$ cat src/rtl/ym3012_fp_tx.sv
// ym3012_fp_tx: serial floating-point DAC transmitter (YM3012 format).
// Converts a stereo pair of 16-bit signed samples into 10-bit mantissa + 3-bit exponent
// words and shifts them out LSB-first over a 64-CLK frame.
// Ports:
//   CLK, nRES      master clock / async active-low reset
//   STBI           frame sync, falling edge restarts the frame
//   L_IN, R_IN     signed sample pair, accepted on VALID & READY
//   READY          one-entry input buffer is empty
//   SY, SO         serial bit clock (CLK/2) and serial data
//   SH1, SH2       left / right channel latch strobes
//   UNDERRUN       one-cycle pulse when a frame starts without a new pair
module ym3012_fp_tx (
  input  logic        CLK,
  input  logic        nRES,
  input  logic        STBI,
  input  logic [15:0] L_IN,
  input  logic [15:0] R_IN,
  input  logic        VALID,
  output logic        READY,
  output logic        SY,
  output logic        SO,
  output logic        SH1,
  output logic        SH2,
  output logic        UNDERRUN
);

  // encode(0): mantissa 0, exponent 1
  localparam logic [12:0] EncZero = 13'h0400;

  // Returns {exponent[2:0], mantissa[9:0]}.
  function automatic logic [12:0] encode(input logic [15:0] x);
    logic [2:0] k;
    logic       run;
    logic [2:0] e;
    logic [9:0] m;
    k   = 3'd0;
    run = 1'b1;
    // Count redundant sign bits below the MSB, saturating at 6.
    for (int i = 0; i < 6; i++) begin
      if (run && (x[14-i] == x[15])) begin
        k = k + 3'd1;
      end else begin
        run = 1'b0;
      end
    end
    e = 3'd7 - k;
    m = 10'($signed(x) >>> (e - 3'd1));
    return {e, m};
  endfunction

  logic [5:0]  cnt_q, cnt_d;
  logic        stbi_s1_q, stbi_s2_q, stbi_s3_q;
  logic        resync, load, accept;
  logic        full_q, full_d;
  logic        started_q, started_d;
  logic [31:0] buf_q, buf_d;
  logic [25:0] frame_q, frame_d;
  logic [4:0]  slot;
  logic [15:0] chan_word;
  logic        ready_q, sy_q, so_q, sh1_q, sh2_q, underrun_q;
  logic        ready_d, sy_d, so_d, sh1_d, sh2_d, underrun_d;

  always_comb begin
    resync    = stbi_s3_q & ~stbi_s2_q;
    cnt_d     = resync ? 6'd0 : cnt_q + 6'd1;
    // A resync landing on the natural wrap is still a single load.
    load      = (cnt_d == 6'd0);
    accept    = VALID & ~full_q;
    buf_d     = accept ? {R_IN, L_IN} : buf_q;
    started_d = started_q | accept;

    // An accept into an empty buffer never bypasses into a concurrent load.
    full_d = full_q;
    if (accept) begin
      full_d = 1'b1;
    end else if (load) begin
      full_d = 1'b0;
    end

    frame_d = frame_q;
    if (load && full_q) begin
      frame_d = {encode(buf_q[31:16]), encode(buf_q[15:0])};
    end

    // Outputs are registered from the next-cycle counter and frame.
    slot      = cnt_d[5:1];
    chan_word = slot[4] ? {frame_d[25:13], 3'b000} : {frame_d[12:0], 3'b000};
    so_d       = chan_word[slot[3:0]];
    sy_d       = cnt_d[0];
    sh1_d      = (cnt_d[5:4] == 2'b01);
    sh2_d      = (cnt_d[5:4] == 2'b11);
    ready_d    = ~full_d;
    underrun_d = load & ~full_q & started_q;
  end

  always_ff @(posedge CLK or negedge nRES) begin
    if (!nRES) begin
      cnt_q      <= 6'd0;
      stbi_s1_q  <= 1'b1;
      stbi_s2_q  <= 1'b1;
      stbi_s3_q  <= 1'b1;
      full_q     <= 1'b0;
      started_q  <= 1'b0;
      buf_q      <= 32'd0;
      frame_q    <= {EncZero, EncZero};
      ready_q    <= 1'b1;
      sy_q       <= 1'b0;
      so_q       <= 1'b0;
      sh1_q      <= 1'b0;
      sh2_q      <= 1'b0;
      underrun_q <= 1'b0;
    end else begin
      cnt_q      <= cnt_d;
      stbi_s1_q  <= STBI;
      stbi_s2_q  <= stbi_s1_q;
      stbi_s3_q  <= stbi_s2_q;
      full_q     <= full_d;
      started_q  <= started_d;
      buf_q      <= buf_d;
      frame_q    <= frame_d;
      ready_q    <= ready_d;
      sy_q       <= sy_d;
      so_q       <= so_d;
      sh1_q      <= sh1_d;
      sh2_q      <= sh2_d;
      underrun_q <= underrun_d;
    end
  end

  assign READY    = ready_q;
  assign SY       = sy_q;
  assign SO       = so_q;
  assign SH1      = sh1_q;
  assign SH2      = sh2_q;
  assign UNDERRUN = underrun_q;

endmodule

$ cat config.mk
export PLATFORM = ihp-sg13g2
export DESIGN_NAME = ym3012_fp_tx
export DESIGN_NICKNAME = d
export VERILOG_FILES = /design/src/rtl/ym3012_fp_tx.sv
export SDC_FILE = /design/constraint.sdc
export NUM_CORES = 1
export LEC_CHECK = 0
export BUFFER_PORTS_ARGS = -buffer_cell sg13g2_buf_2
export CORE_MARGIN = 25
export CORE_UTILIZATION = 64
export DETAILED_ROUTE_END_ITERATION = 10
export GPL_ROUTABILITY_DRIVEN = 0
export PLACE_DENSITY = 0.85
export RECOVER_POWER = 25
export SLEW_MARGIN = 20
export SYNTH_ARGS = -nofsm -noshare
export SYNTH_HDL_FRONTEND = slang
export SYNTH_SLANG_ARGS = --single-unit
$ cat constraint.sdc
create_clock -name CLK -period 3 [get_ports CLK]
set_input_delay 0.3 -clock CLK [delete_from_list [all_inputs] [get_ports CLK]]
set_output_delay 0.3 -clock CLK [all_outputs]
set_load 0.005 [all_outputs]
Yosys cells after proc, flatten, opt, wreduce, memory -nomap -nowiden
Index checks and enable logic that the tools add are counted.
{ "op_classes": {"n_reduce_logical": 12, "n_eq_ne": 14, "bitwise": 8, "n_shift": 2, "muxes": 51, "n_lt_le_gt_ge": 1, "addsub": 15} }
{ "op_table": {"columns": ["op", "n"], "rows": [
  ["2-to-1 mux 3 bit", 22],
  [">>> shifter 16 x 3 -> 10 bit", 2],
  ["adder 3 x 1 -> 3 bit (second input constant)", 10],
  ["2-to-1 mux 26 bit", 1],
  ["2-to-1 mux 1 bit", 25],
  ["2-to-1 mux 16 bit", 1],
  ["== test 1 bit", 12],
  ["logical AND 1 bit", 11],
  ["adder 6 x 1 -> 6 bit (second input constant)", 1],
  ["zero test 6 bit", 1],
  ["2-to-1 mux 6 bit", 1],
  ["subtractor 3 x 1 -> 3 bit (second input constant)", 2],
  ["subtractor 3 bit (first input constant)", 2],
  ["< comparator 4 x 5 -> 1 bit (second input constant)", 1],
  ["bitwise AND 1 bit", 4],
  ["binary-select mux 1 bit (select 4 bit)", 1],
  ["inverter 1 bit", 3],
  ["== test 2 x 1 -> 1 bit (second input constant)", 1],
  ["== test 2 bit (second input constant)", 1],
  ["OR 1 bit", 1]
]} }
{ "word_totals": {"output_inout_bits": 6, "ff_bits": 75, "wordCells": 117} }

Logic depth before layout (Yosys ltp)
Gate-level depths: netlist of run 1.
{ "depth": {"ltp_word": 28, "ltp_mapped": 13, "depth_no_buf": 10} }

Worst setup path before layout of run 1
OpenSTA, ideal clock, no wires.
{ "synth_path": {"path_type": "reg-to-reg", "startpoint": "register cnt_q[0]", "endpoint": "register so_q (netlist: SO)", "required_ns": 2.875, "arrival_ns": 1.387, "setup_time_ns": 0.125, "path_stages_with_launch": 12, "path_buffers": 2, "setup_slack_ns": 1.488, "path_cell_list": "dfrbpq_1 and4_2 and2_1 xnor2_1 or2_1 buf_2 inv_1 buf_4 mux4_1 mux2_1 a21oi_2 a22oi_1"} }
{ "synth_between": {"elab_chain_cells": 8} }
{ "synth_lines": {"columns": ["item", "line_no", "text"], "rows": [
  ["start: declaration", "51", "logic [5:0] cnt_q, cnt_d;"],
  ["start signal: assignment", "113", "cnt_q <= cnt_d;"],
  ["adder 6 x 1 -> 6 bit (*)", "65", "cnt_d = resync ? 6'd0 : cnt_q + 6'd1;"],
  ["2-to-1 mux 6 bit (*)", "65", null],
  ["net cnt_d[5]", "51", null],
  ["zero test 6 bit", "67", "load = (cnt_d == 6'd0);"],
  ["logical AND 1 bit", "81", "if (load && full_q) begin"],
  ["2-to-1 mux 26 bit", "81", null],
  ["2-to-1 mux 16 bit (*)", "87", "chan_word = slot[4] ? {frame_d[25:13], 3'b000} : {frame_d[12:0], 3'b000};"],
  ["binary-select mux 1 bit (select 4 bit) (*)", "88", "so_d = chan_word[slot[3:0]];"],
  ["2-to-1 mux 1 bit (not written as such) (*)", "88", null],
  ["net so_d", "61", "logic ready_d, sy_d, so_d, sh1_d, sh2_d, underrun_d;"],
  ["end signal: assignment", "108", "so_q <= 1'b0;"],
  ["end signal: assignment", "123", "so_q <= so_d;"],
  ["end: declaration", "60", "logic ready_q, sy_q, so_q, sh1_q, sh2_q, underrun_q;"]
]} }
The timed path passes the listed nets; every way through them passes the cells marked *. The select of a mux whose other input is x is not followed.
A chain may end at the register's enable or synchronous reset.

Final worst setup path of run 1
{ "layout_path": {"startpoint": "register buf_q[11]", "endpoint": "register so_q (netlist: SO)"} }
{ "layout_between": {"elab_chain_cells": 17} }
{ "layout_lines": {"columns": ["item", "line_no", "text"], "rows": [
  ["start: declaration", "56", "logic [31:0] buf_q, buf_d;"],
  ["start signal: assignment", "119", "buf_q <= buf_d;"],
  ["== test 1 bit", "40", "if (run && (x[14-i] == x[15])) begin"],
  ["logical AND 1 bit", "40", null],
  ["2-to-1 mux 3 bit or 2-to-1 mux 1 bit (tied branches)", "40", null],
  ["2-to-1 mux 3 bit or 2-to-1 mux 1 bit (tied branches)", "81", null],
  ["adder 3 x 1 -> 3 bit or logical AND 1 bit (tied branches)", "41, 40", null],
  ["2-to-1 mux 3 bit or 2-to-1 mux 1 bit (tied branches)", "40", null],
  ["2-to-1 mux 3 bit or 2-to-1 mux 1 bit (tied branches)", "81", null],
  ["adder 3 x 1 -> 3 bit or logical AND 1 bit (tied branches)", "41, 40", null],
  ["(+2 left out)", null, null],
  ["subtractor 3 bit", "46", "e = 3'd7 - k;"],
  ["subtractor 3 x 1 -> 3 bit", "47", "m = 10'($signed(x) >>> (e - 3'd1));"],
  [">>> shifter 16 x 3 -> 10 bit", "47", null],
  ["2-to-1 mux 26 bit (*)", "81", null],
  ["2-to-1 mux 16 bit (*)", "87", null],
  ["binary-select mux 1 bit (select 4 bit) (*)", "88", null],
  ["2-to-1 mux 1 bit (not written as such) (*)", "88", null],
  ["net so_d", "61", null]
]} }
Marked as above.

==> impl_metrics.env, run 1 <==
export IMPL_setup_tns_ps=0
export IMPL_fill_cells=551
export IMPL_antenna_found_initial=0
export IMPL_h_tree_depth=4
export IMPL_cts_num_sinks=74
export IMPL_post_route_util_pct=71.7
export IMPL_crit_type="register to register"
export IMPL_grt_overflow=0
export IMPL_yosysSeqAreaShare_pct=44.8
export IMPL_end_kind="register"
export IMPL_finalPower_mw=4.22
export IMPL_start_kind="register"
export IMPL_yosysUniqueCellTypes=36
export IMPL_dr_pass1_iters=5
export IMPL_drive_gt1_share_pct=13.1
export IMPL_core_area_sq_mm=0.0123
export IMPL_drv_cap=0
export IMPL_cts_resized=0
export IMPL_arrival_ps=2370
export IMPL_critPathTopFamily="compound AO/OA/AOI/OAI gates"
export IMPL_synth_warnings=1
export IMPL_rsz0062_at_grt="no"
export IMPL_grt_pass1_vias=3675
export IMPL_crit_path_cell_trace="buf_1 > nor2b_1 > o21ai_1 > a22oi_1 > nor2_1 > buf_1 > buf_4 > mux2_1 > a221oi_1 > o21ai_1 > nand4_1 > a22oi_1"
export IMPL_p_per_area_mw_per_mm2=480
export IMPL_netlist_instances=458
export IMPL_post_place_cells=510
export IMPL_num_io_pins=42
export IMPL_synthesis_area_sq_mm=0.00809
export IMPL_numCtsBuffers=17
export IMPL_cts_max_path_buffers=2
export IMPL_fmax_mhz=462
export IMPL_status="finished with violations"
export IMPL_max_slew_worst_pin_slew_ps=434
export IMPL_die_h_um=162
export IMPL_synth_top_area_cell="dfrbpq_1"
export IMPL_wirelength_um=14100
export IMPL_whs_ps=76.2
export IMPL_grt_max_degree=17
export IMPL_slowest_delay_ps=270
export IMPL_place_hpwl_um=10800
export IMPL_p_leak_nw=274
export IMPL_clockRootBuffer="buf_4"
export IMPL_vias=3624
export IMPL_synth_top_cells_by_count="dfrbpq_1 (74), mux2_1 (57), o21ai_1 (47), nand2_1 (40), a21oi_1 (29)"
export IMPL_post_route_min_period_ps=2160
export IMPL_fin_cells=533
export IMPL_finalCritPeriodShare_pct=72.1
export IMPL_slew_violations=0
export IMPL_worstPathMaxFanout=8
export IMPL_worstPathRequired_ps=3210
export IMPL_drv_fanout=1
export IMPL_synth_ff_type="dfrbpq_1"
export IMPL_peakVddDrop_mv=5.11
export IMPL_final_nets=565
export IMPL_rows=29
export IMPL_cts_hold_buf=0
export IMPL_finalHoldViolCount=0
export IMPL_hp_class="primary input to register"
export IMPL_skew_ps=3.96
export IMPL_wl_per_cell_um=26.4
export IMPL_synthTopCellsByArea="dfrbpq_1 (45%), mux2_1 (13%), mux4_1 (6.1%), o21ai_1 (5.3%), nand2_1 (3.6%)"
export IMPL_postCtsSetupBuffers=0
export IMPL_relSlewSlack_pct=82.7
export IMPL_critPathSlowestCell="nor2_1"
export IMPL_area_growth_pct=8.59
export IMPL_cts_tree="done"
export IMPL_antennaDiodeCount=0
export IMPL_setup_viol=0
export IMPL_die_width_um=162
export IMPL_path_clk_slew_ps=30
export IMPL_yosysMostFrequentCell="dfrbpq_1"
export IMPL_drc=0
export IMPL_synth_avg_cell_area_sq_um=17.7
export IMPL_die_area_sq_mm=0.0264
export IMPL_ys_ff_latch=74
export IMPL_io_buffers=41
export IMPL_grt_usage_pct=7.60
export IMPL_multiInputGateArea_sq_mm=0.00387
export IMPL_ff_latch_area_sq_mm=0.00363
export IMPL_ant_nets=0
export IMPL_synthesis_nets=494
export IMPL_violations="max-fanout violations"
export IMPL_vias_per_cell=6.80
export IMPL_grt_pass1_wl_um=23300
export IMPL_drt_initial_drc_count=300
export IMPL_cp_num_buf_inv=3
export IMPL_initial_core_util_pct=66.0
export IMPL_netlist_area_leader_share_pct=44.8
export IMPL_tapCellCount=0
export IMPL_clk_latency_ps=330
-- metal layers --
layer	GRT usage [%]	up-vias	part of all wire, %	routed length, um
Metal4	0.0689	5	3.1	441
Metal1	-	1821	-	-
Metal3	11.9	105	45	6350
Metal5	0	-	0.16	23
Metal2	19.3	1693	52	7270
-- cells in the final DEF (no fill, tap or decap), types with 5 or more instances in the layout --
| master | instances |
|---|---|
| buf_1 | 52 |
| a21oi_1 | 29 |
| and3_1 | 6 |
| mux4_1 | 13 |
| a22oi_1 | 10 |
| inv_1 | 25 |
| nor2_1 | 27 |
| buf_2 | 40 |
| nor2b_1 | 15 |
| nor3_1 | 10 |
| and2_1 | 5 |
| nand2_1 | 40 |
| nand3_1 | 16 |
| mux2_1 | 57 |
| dfrbpq_1 | 74 |
| a21o_1 | 5 |
| o21ai_1 | 47 |
| nand2b_1 | 12 |
| buf_8 | 16 |
-- registers in the layout (all words and copies together), names as in the netlist --
signal / flops
READY: 1
SH1: 1
SH2: 1
SO: 1
UNDERRUN: 1
buf_q: 32
cnt_q: 6
frame_q: 26
full_q: 1
started_q: 1
stbi_s1_q: 1
stbi_s2_q: 1
stbi_s3_q: 1
-- power by group --
part           internal (mW)  switching [mW]
registers               1.78           0.183
clock network          0.407           0.263
logic                  0.805           0.779
-- worst paths after layout --
| path | endpoint | depth (start not counted) | slack [ps] | from |
|---|---|---|---|---|
| max in group asynchronous | buf_q[17] | 5 | 1790 | nRES |
| min in group asynchronous | frame_q[7] | 1 | 270 | nRES |
| worst max-delay path | SO | 12 | 840 | buf_q[11] |
| worst min register to register | stbi_s2_q | 0 | 200 | stbi_s1_q |
| worst min-delay path | stbi_s1_q | 2 | 80 | STBI |
| worst max register to register | SO | 12 | 840 | buf_q[11] |
-- kinds of logic after synthesis --
logic type	Yosys count	synth area share [%]
AOI/OAI and AO/OA	97	11.7
and+or+nand+nor	149	16.0
DFF	74	44.8
buffers and inverters	62	7.44
xor gates and xnor gates	5	0.897
muxes	71	19.1
-- stage by stage --
stage               setup slack (ps)  cell area (sq um)
global placement                1010               8370
CTS                              852               8790
floorplan                       1490               8090
finish                           836               8790
global route                     645               8790
detailed placement               869               8370
-- area by class of cell --
cell class / count / area share (%)
clock buffer: 17 / 4.46
sequential: 74 / 41.2
inverter: 21 / 1.34
multi-input combinational: 322 / 44.0
timing repair buffer: 93 / 8.59
clock inverter: 6 / 0.372
(Power assumes the default switching activity.)
==> inputs of run 2 (changes only) <==
--- a/config.mk
+++ b/config.mk
@@ -5,12 +5,13 @@
 export SDC_FILE = /design/constraint.sdc
 export NUM_CORES = 1
 export LEC_CHECK = 0
+export ABC_AREA = 1
 export BUFFER_PORTS_ARGS = -buffer_cell sg13g2_buf_2
 export CORE_MARGIN = 25
-export CORE_UTILIZATION = 64
+export CORE_UTILIZATION = 60
 export DETAILED_ROUTE_END_ITERATION = 10
 export GPL_ROUTABILITY_DRIVEN = 0
-export PLACE_DENSITY = 0.85
+export PLACE_DENSITY = 0.8
 export RECOVER_POWER = 25
 export SLEW_MARGIN = 20
 export SYNTH_ARGS = -nofsm -noshare
==> constraint.sdc (replaced) <==
create_clock -name CLK -period 2 [get_ports CLK]
set_input_delay 0.2 -clock CLK [delete_from_list [all_inputs] [get_ports CLK]]
set_output_delay 0.2 -clock CLK [all_outputs]
set_load 0.005 [all_outputs]
==> run 2 against run 1 <==
The flow finishes with violations (max-fanout violations, negative setup slack). First-iteration DRC count shrank 7.3%. Critical path depth grew 4. Hold slack lost 37 ps. Non-clock buffer count grew 39. Cell area grew 5.1%. Sequential share of layout area shrank 1.9 points. Critical path type unchanged.
==> impl_metrics.env, run 2 <==
export IMPL_arrival_ps=2240
export IMPL_worstPathMaxFanout=8
export IMPL_path_clk_slew_ps=30
export IMPL_ys_ff_latch=74
export IMPL_cts_max_path_buffers=2
export IMPL_cp_common_cell="a21oi_1"
export IMPL_fin_cells=694
export IMPL_grt_usage_pct=7.91
export IMPL_setup_viol=1
export IMPL_clockRootBuffer="buf_4"
export IMPL_die_area_sq_mm=0.0273
export IMPL_synthesis_nets=602
export IMPL_grt_pass1_wl_um=24600
export IMPL_wirelength_um=16200
export IMPL_synthTopCellsByArea="dfrbpq_1 (45%), nand2_1 (13%), nand3_1 (10%), a21oi_1 (6.0%), nor2_1 (3.5%)"
export IMPL_rsz0062_at_grt="yes"
export IMPL_p_leak_nw=293
export IMPL_setup_ws_ps=-21.1
export IMPL_synth_top_area_cell="dfrbpq_1"
export IMPL_critPathTopFamily="simple AND/OR/NAND/NOR gates"
export IMPL_wl_per_cell_um=23.3
export IMPL_rows=30
export IMPL_finalHoldViolCount=0
export IMPL_finalPower_mw=7.29
export IMPL_synth_top_cells_by_count="nand2_1 (144), nand3_1 (89), dfrbpq_1 (74), a21oi_1 (53), inv_1 (49)"
export IMPL_drc=0
export IMPL_largest_register="buf_q"
export IMPL_pre_cts_slack_ps=-111
export IMPL_yosysMostFrequentCell="nand2_1"
export IMPL_finalCritPeriodShare_pct=101
export IMPL_peakVddDrop_mv=10.3
export IMPL_cts_tree="done"
export IMPL_max_slew_worst_pin_slew_ps=330
export IMPL_status="finished with violations"
export IMPL_drt_initial_drc_count=278
export IMPL_die_width_um=165
export IMPL_skew_ps=6.76
export IMPL_final_nets=726
export IMPL_num_io_pins=42
export IMPL_grt_max_degree=17
export IMPL_crit_type="register to register"
export IMPL_slew_violations=0
export IMPL_grt_pass1_vias=3999
export IMPL_p_per_area_mw_per_mm2=789
export IMPL_crit_path_cell_trace="xor2_1 > nor2_2 > nand3_1 > nand3_1 > nand2_2 > buf_8 > buf_1 > nand3_1 > a21oi_1 > nand2_1 > nand2_1 > a21oi_1 > a21oi_1 > a21oi_1 > a21oi_2 > nor2_2"
export IMPL_place_hpwl_um=12000
export IMPL_critPathSlowestCell="dfrbpq_2"
export IMPL_tapCellCount=0
export IMPL_final_cell_mix="nand2_1 (135), nand3_1 (89), buf_1 (72)"
export IMPL_h_tree_depth=4
export IMPL_start_kind="register"
export IMPL_worstPathRequired_ps=2220
export IMPL_yosysSeqAreaShare_pct=45.4
export IMPL_final_common_cell="nand2_1"
export IMPL_ant_nets=0
export IMPL_dr_pass1_iters=4
export IMPL_relSlewSlack_pct=86.8
export IMPL_cts_num_sinks=74
export IMPL_netlist_area_leader_share_pct=45.4
export IMPL_slowest_delay_ps=240
export IMPL_antenna_found_initial=0
export IMPL_largest_reg_flops=32
export IMPL_io_buffers=41
export IMPL_synthesis_area_sq_mm=0.00798
export IMPL_grt_overflow=0
export IMPL_post_place_cells=634
export IMPL_antennaDiodeCount=0
export IMPL_core_area_sq_mm=0.0130
export IMPL_synth_ff_type="dfrbpq_1"
export IMPL_fmax_mhz=495
export IMPL_area_growth_pct=15.7
export IMPL_numCtsBuffers=17
export IMPL_netlist_instances=566
export IMPL_hp_class="primary input to register"
export IMPL_whs_ps=39.2
export IMPL_vias_per_cell=6.14
export IMPL_synth_warnings=1
export IMPL_largestRegisters="buf_q: 32 flops, frame_q: 26 flops, cnt_q: 6 flops"
export IMPL_clk_latency_ps=340
export IMPL_violations="max-fanout violations, negative setup slack"
export IMPL_drv_fanout=1
export IMPL_synth_avg_cell_area_sq_um=14.1
export IMPL_vias=4263
export IMPL_post_route_min_period_ps=2020
export IMPL_yosysUniqueCellTypes=28
export IMPL_die_h_um=165
export IMPL_drive_gt1_share_pct=17.4
export IMPL_cp_num_buf_inv=2
export IMPL_initial_core_util_pct=61.4
export IMPL_drv_cap=0
export IMPL_end_kind="register"
[run 2: cells by family (layout without fill, tap and decap cells)]
| family | count (synthesis) | in the layout | synth area share [%] |
|---|---|---|---|
| and+or+nand+nor | 320 | 320 | 33.0 |
| buffers and inverters | 82 | 210 | 9.39 |
| DFF | 74 | 74 | 45.4 |
| AOI/OAI and AO/OA | 73 | 73 | 8.73 |
| muxes | 9 | 9 | 2.05 |
| xor gates and xnor gates | 8 | 8 | 1.45 |
[run 2: metal layers]
layer   track usage [%]  wire length (um)  vias to the layer above
Metal4            0.489              1210                        2
Metal5                0                 4                        -
Metal1                -                 -                     2141
Metal2             21.0              8670                     1934
Metal3             11.4              6290                      186
[run 2: layout make-up]
type                       instances  area (sq um)
clock buffer                      17           392
sequential                        74          3630
multi-input combinational        410          3660
inverter                          55           325
timing repair buffer             132          1200
clock inverter                     6          32.7
fill                             631          3780
[run 2: tightest hold or removal path, cell delays in order]
cell and delay [ps]:
buf_2 50, nor2_1 30, a21oi_1 30
[run 2: per-stage QoR]
step / util [%] / TNS, ps / area (sq um)
after floorplan: - / 0 / 7980
after global placement: 64.2 / 0 / 8350
after detailed placement: 64.2 / -111 / 8350
after CTS: 67.7 / 0 / 8810
after global routing: 71.0 / -143 / 9230
final: 71.0 / -21.1 / 9230
[run 2: path summary, 6_finish.rpt]
path                                 from           to  slack (ps)  cells past startpoint
worst max register to register  buf_q[31]           SO         -20                     16
min in group asynchronous            nRES     buf_q[3]         290                      2
worst min-delay path             R_IN[14]    buf_q[30]          40                      3
worst max-delay path            buf_q[31]           SO         -20                     16
worst min register to register  stbi_s1_q    stbi_s2_q         190                      0
max in group asynchronous            nRES  frame_q[23]        1300                      3
[run 2: what timing repair did]
item                                    CTS  global route
endpoints found under the hold margin     1             0
setup buffers                             2            34
hold buffers                              1             0
pin swaps                                 2            21
gates resized for setup                   2            31
endpoints found under the setup margin    1             1
[run 2: report_power, final]
| part | switching [mW] | total, mW | internal [mW] |
|---|---|---|---|
| Sequential | 0.166 | 2.82 | 2.65 |
| Clock | 0.411 | 1.02 | 0.612 |
| Combinational | 2.03 | 3.45 | 1.42 |
==> inputs of run 3 (changes only) <==
--- a/config.mk
+++ b/config.mk
@@ -7,12 +7,14 @@
 export LEC_CHECK = 0
 export ABC_AREA = 1
 export BUFFER_PORTS_ARGS = -buffer_cell sg13g2_buf_2
+export CORE_ASPECT_RATIO = 0.5
 export CORE_MARGIN = 25
 export CORE_UTILIZATION = 60
 export DETAILED_ROUTE_END_ITERATION = 10
 export GPL_ROUTABILITY_DRIVEN = 0
 export PLACE_DENSITY = 0.8
 export RECOVER_POWER = 25
+export SETUP_SLACK_MARGIN = 0.5
 export SLEW_MARGIN = 20
 export SYNTH_ARGS = -nofsm -noshare
 export SYNTH_HDL_FRONTEND = slang
==> run 3 against run 2 <==
The flow finishes with violations (max-fanout violations). Cell area rose by 12%. Fmax rose by 2.3%. Core utilization rose by 9.2 points. Non-clock buffer count rose by 64. Via count rose by 7.2%. Critical path type unchanged. Largest cell class unchanged. Highest routed layer unchanged.
==> impl_metrics.env, run 3 (synthesized netlist as in run 2, its figures left out) <==
export IMPL_r2r_start="buf_q[15]"
export IMPL_peakVddDrop_mv=18.3
export IMPL_cts_tree="done"
export IMPL_rsz0062_at_grt="yes"
export IMPL_grt_pass1_vias=4318
export IMPL_die_area_sq_mm=0.0280
export IMPL_crit_type="register to register"
export IMPL_largest_register="buf_q"
export IMPL_finalCritPeriodShare_pct=98.8
export IMPL_post_route_min_period_ps=1980
export IMPL_place_hpwl_um=11000
export IMPL_num_io_pins=42
export IMPL_pwr_share_comb_pct=47.6
export IMPL_worstPathRequired_ps=2180
export IMPL_clk_latency_ps=300
export IMPL_cts_num_sinks=74
export IMPL_p_per_area_mw_per_mm2=846
export IMPL_finalHoldViolCount=0
export IMPL_ff_latch_area_sq_mm=0.00363
export IMPL_antennaDiodeCount=0
export IMPL_largest_reg_flops=32
export IMPL_skew_ps=10.3
export IMPL_relSlewSlack_pct=87.2
export IMPL_h_tree_depth=4
export IMPL_startpoint="buf_q[15]"
export IMPL_die_width_um=213
export IMPL_largestRegisters="buf_q: 32 flops, frame_q: 26 flops, cnt_q: 6 flops"
export IMPL_die_h_um=132
export IMPL_grt_overflow=0
export IMPL_drc=0
export IMPL_io_buffers=41
export IMPL_tapCellCount=0
export IMPL_final_common_cell="buf_1"
export IMPL_max_slew_worst_pin_slew_ps=321
export IMPL_final_nets=790
export IMPL_wl_per_cell_um=22.5
export IMPL_slew_violations=0
export IMPL_drt_initial_drc_count=442
export IMPL_multiInputGateArea_sq_mm=0.00378
export IMPL_vias=4571
export IMPL_fin_cells=767
export IMPL_dr_pass1_iters=5
export IMPL_grt_max_degree=17
export IMPL_violations="max-fanout violations"
export IMPL_finalPower_mw=8.74
export IMPL_numCtsBuffers=17
export IMPL_seqPwrFrac_pct=32.2
export IMPL_drv_fanout=1
export IMPL_end_kind="register"
export IMPL_pwr_share_clk_pct=20.3
export IMPL_fmax_mhz=506
export IMPL_wirelength_um=17200
export IMPL_drv_cap=0
export IMPL_intPower_mw=5.70
export IMPL_p_switching_mw=3.03
export IMPL_hp_class="primary input to register"
export IMPL_swShare_pct=34.7
export IMPL_reg2reg_to="SO"
export IMPL_post_place_cells=638
export IMPL_drive_gt1_share_pct=21.9
export IMPL_clockRootBuffer="buf_8"
export IMPL_worstPathMaxFanout=8
export IMPL_rows=21
export IMPL_grt_pass1_wl_um=26000
export IMPL_setup_viol=0
export IMPL_rrSetupSlack_ps=20
export IMPL_status="finished with violations"
export IMPL_cts_max_path_buffers=2
export IMPL_area_growth_pct=29.4
export IMPL_arrival_ps=2160
export IMPL_reg2regPathDepth=15
export IMPL_p_leak_nw=253
export IMPL_fill_cells=483
export IMPL_antenna_found_initial=0
export IMPL_final_cell_mix="buf_1 (129), nand2_1 (111), nand3_1 (89)"
export IMPL_core_area_sq_mm=0.0129
export IMPL_ant_nets=0
export IMPL_start_kind="register"
export IMPL_grt_usage_pct=7.85
export IMPL_path_clk_slew_ps=30
export IMPL_vias_per_cell=5.96
export IMPL_initial_core_util_pct=62.0
export IMPL_endpoint="SO"
[run 3: worst min path at each step]
| stage | startpoint | slack, ps | end | depth (start not counted) |
|---|---|---|---|---|
| floorplan | stbi_s1_q | 180 | stbi_s2_q | 0 |
| global placement | stbi_s1_q | 180 | stbi_s2_q | 0 |
| detailed placement | stbi_s1_q | 190 | stbi_s2_q | 0 |
| CTS | L_IN[4] | 60 | buf_q[4] | 3 |
| global route | L_IN[5] | 40 | buf_q[5] | 3 |
| finish | L_IN[4] | 70 | buf_q[4] | 3 |
[run 3: area by class of cell]
| cell class | instances | share of cell area (%) |
|---|---|---|
| clock buffers | 26 | 7.89 |
| clock inverters | 6 | 0.316 |
| inverters | 55 | 3.13 |
| multi-input cells | 410 | 36.6 |
| flip-flops and latches | 74 | 35.2 |
| repair buffers | 196 | 16.9 |
[run 3: worst max-delay path: stages, from the launching register on]
cell	delay [ps]
dfrbpq_2	230
xor2_1	140
nor2_2	130
nand3_1	220
nand3_1	160
nand2_2	140
inv_4	80
nand3_1	150
nand2_2	80
o21ai_1	70
o21ai_1	140
o21ai_1	90
nor2_1	60
nor2_1	40
nor2b_2	90
nor2_2	50
[run 3: what timing repair did]
item | 4_1_cts | 5_1_grt
endpoints found under the hold margin | 1 | 0
pin swaps | 37 | 33
hold buffers | 1 | 0
resized for setup | 42 | 36
endpoints found under the setup margin | 19 | 21
setup buffers | 72 | 24
[run 3: routing by layer]
layer   track usage [%]  routed length, um
Metal5                0                  3
Metal4            0.251               1440
Metal3             12.7               7330
Metal2             19.2               8440
[run 3: through the flow]
step	utilization, %	TNS (ps)	cell area [sq um]	hold WS (ps)	worst slack (ps)
CTS	77.5	0	9980	63.5	227
finish	80.2	0	10300	74.8	24.3
detailed placement	65.2	-5.36	8400	186	-5.36
floorplan	-	0	7990	184	344
global route	80.2	-218	10300	42.9	-104
global placement	65.2	0	8400	185	25.4
[run 3: power groups by stage]
stage               Sequential, mW  Clock (mW)  Combinational (mW)
floorplan                     2.77           0                2.40
global placement              2.81           0                2.73
detailed placement            2.82           0                2.78
CTS                           2.81        1.79                3.42
global route                  2.84        1.86                4.51
finish                        2.81        1.77                4.16
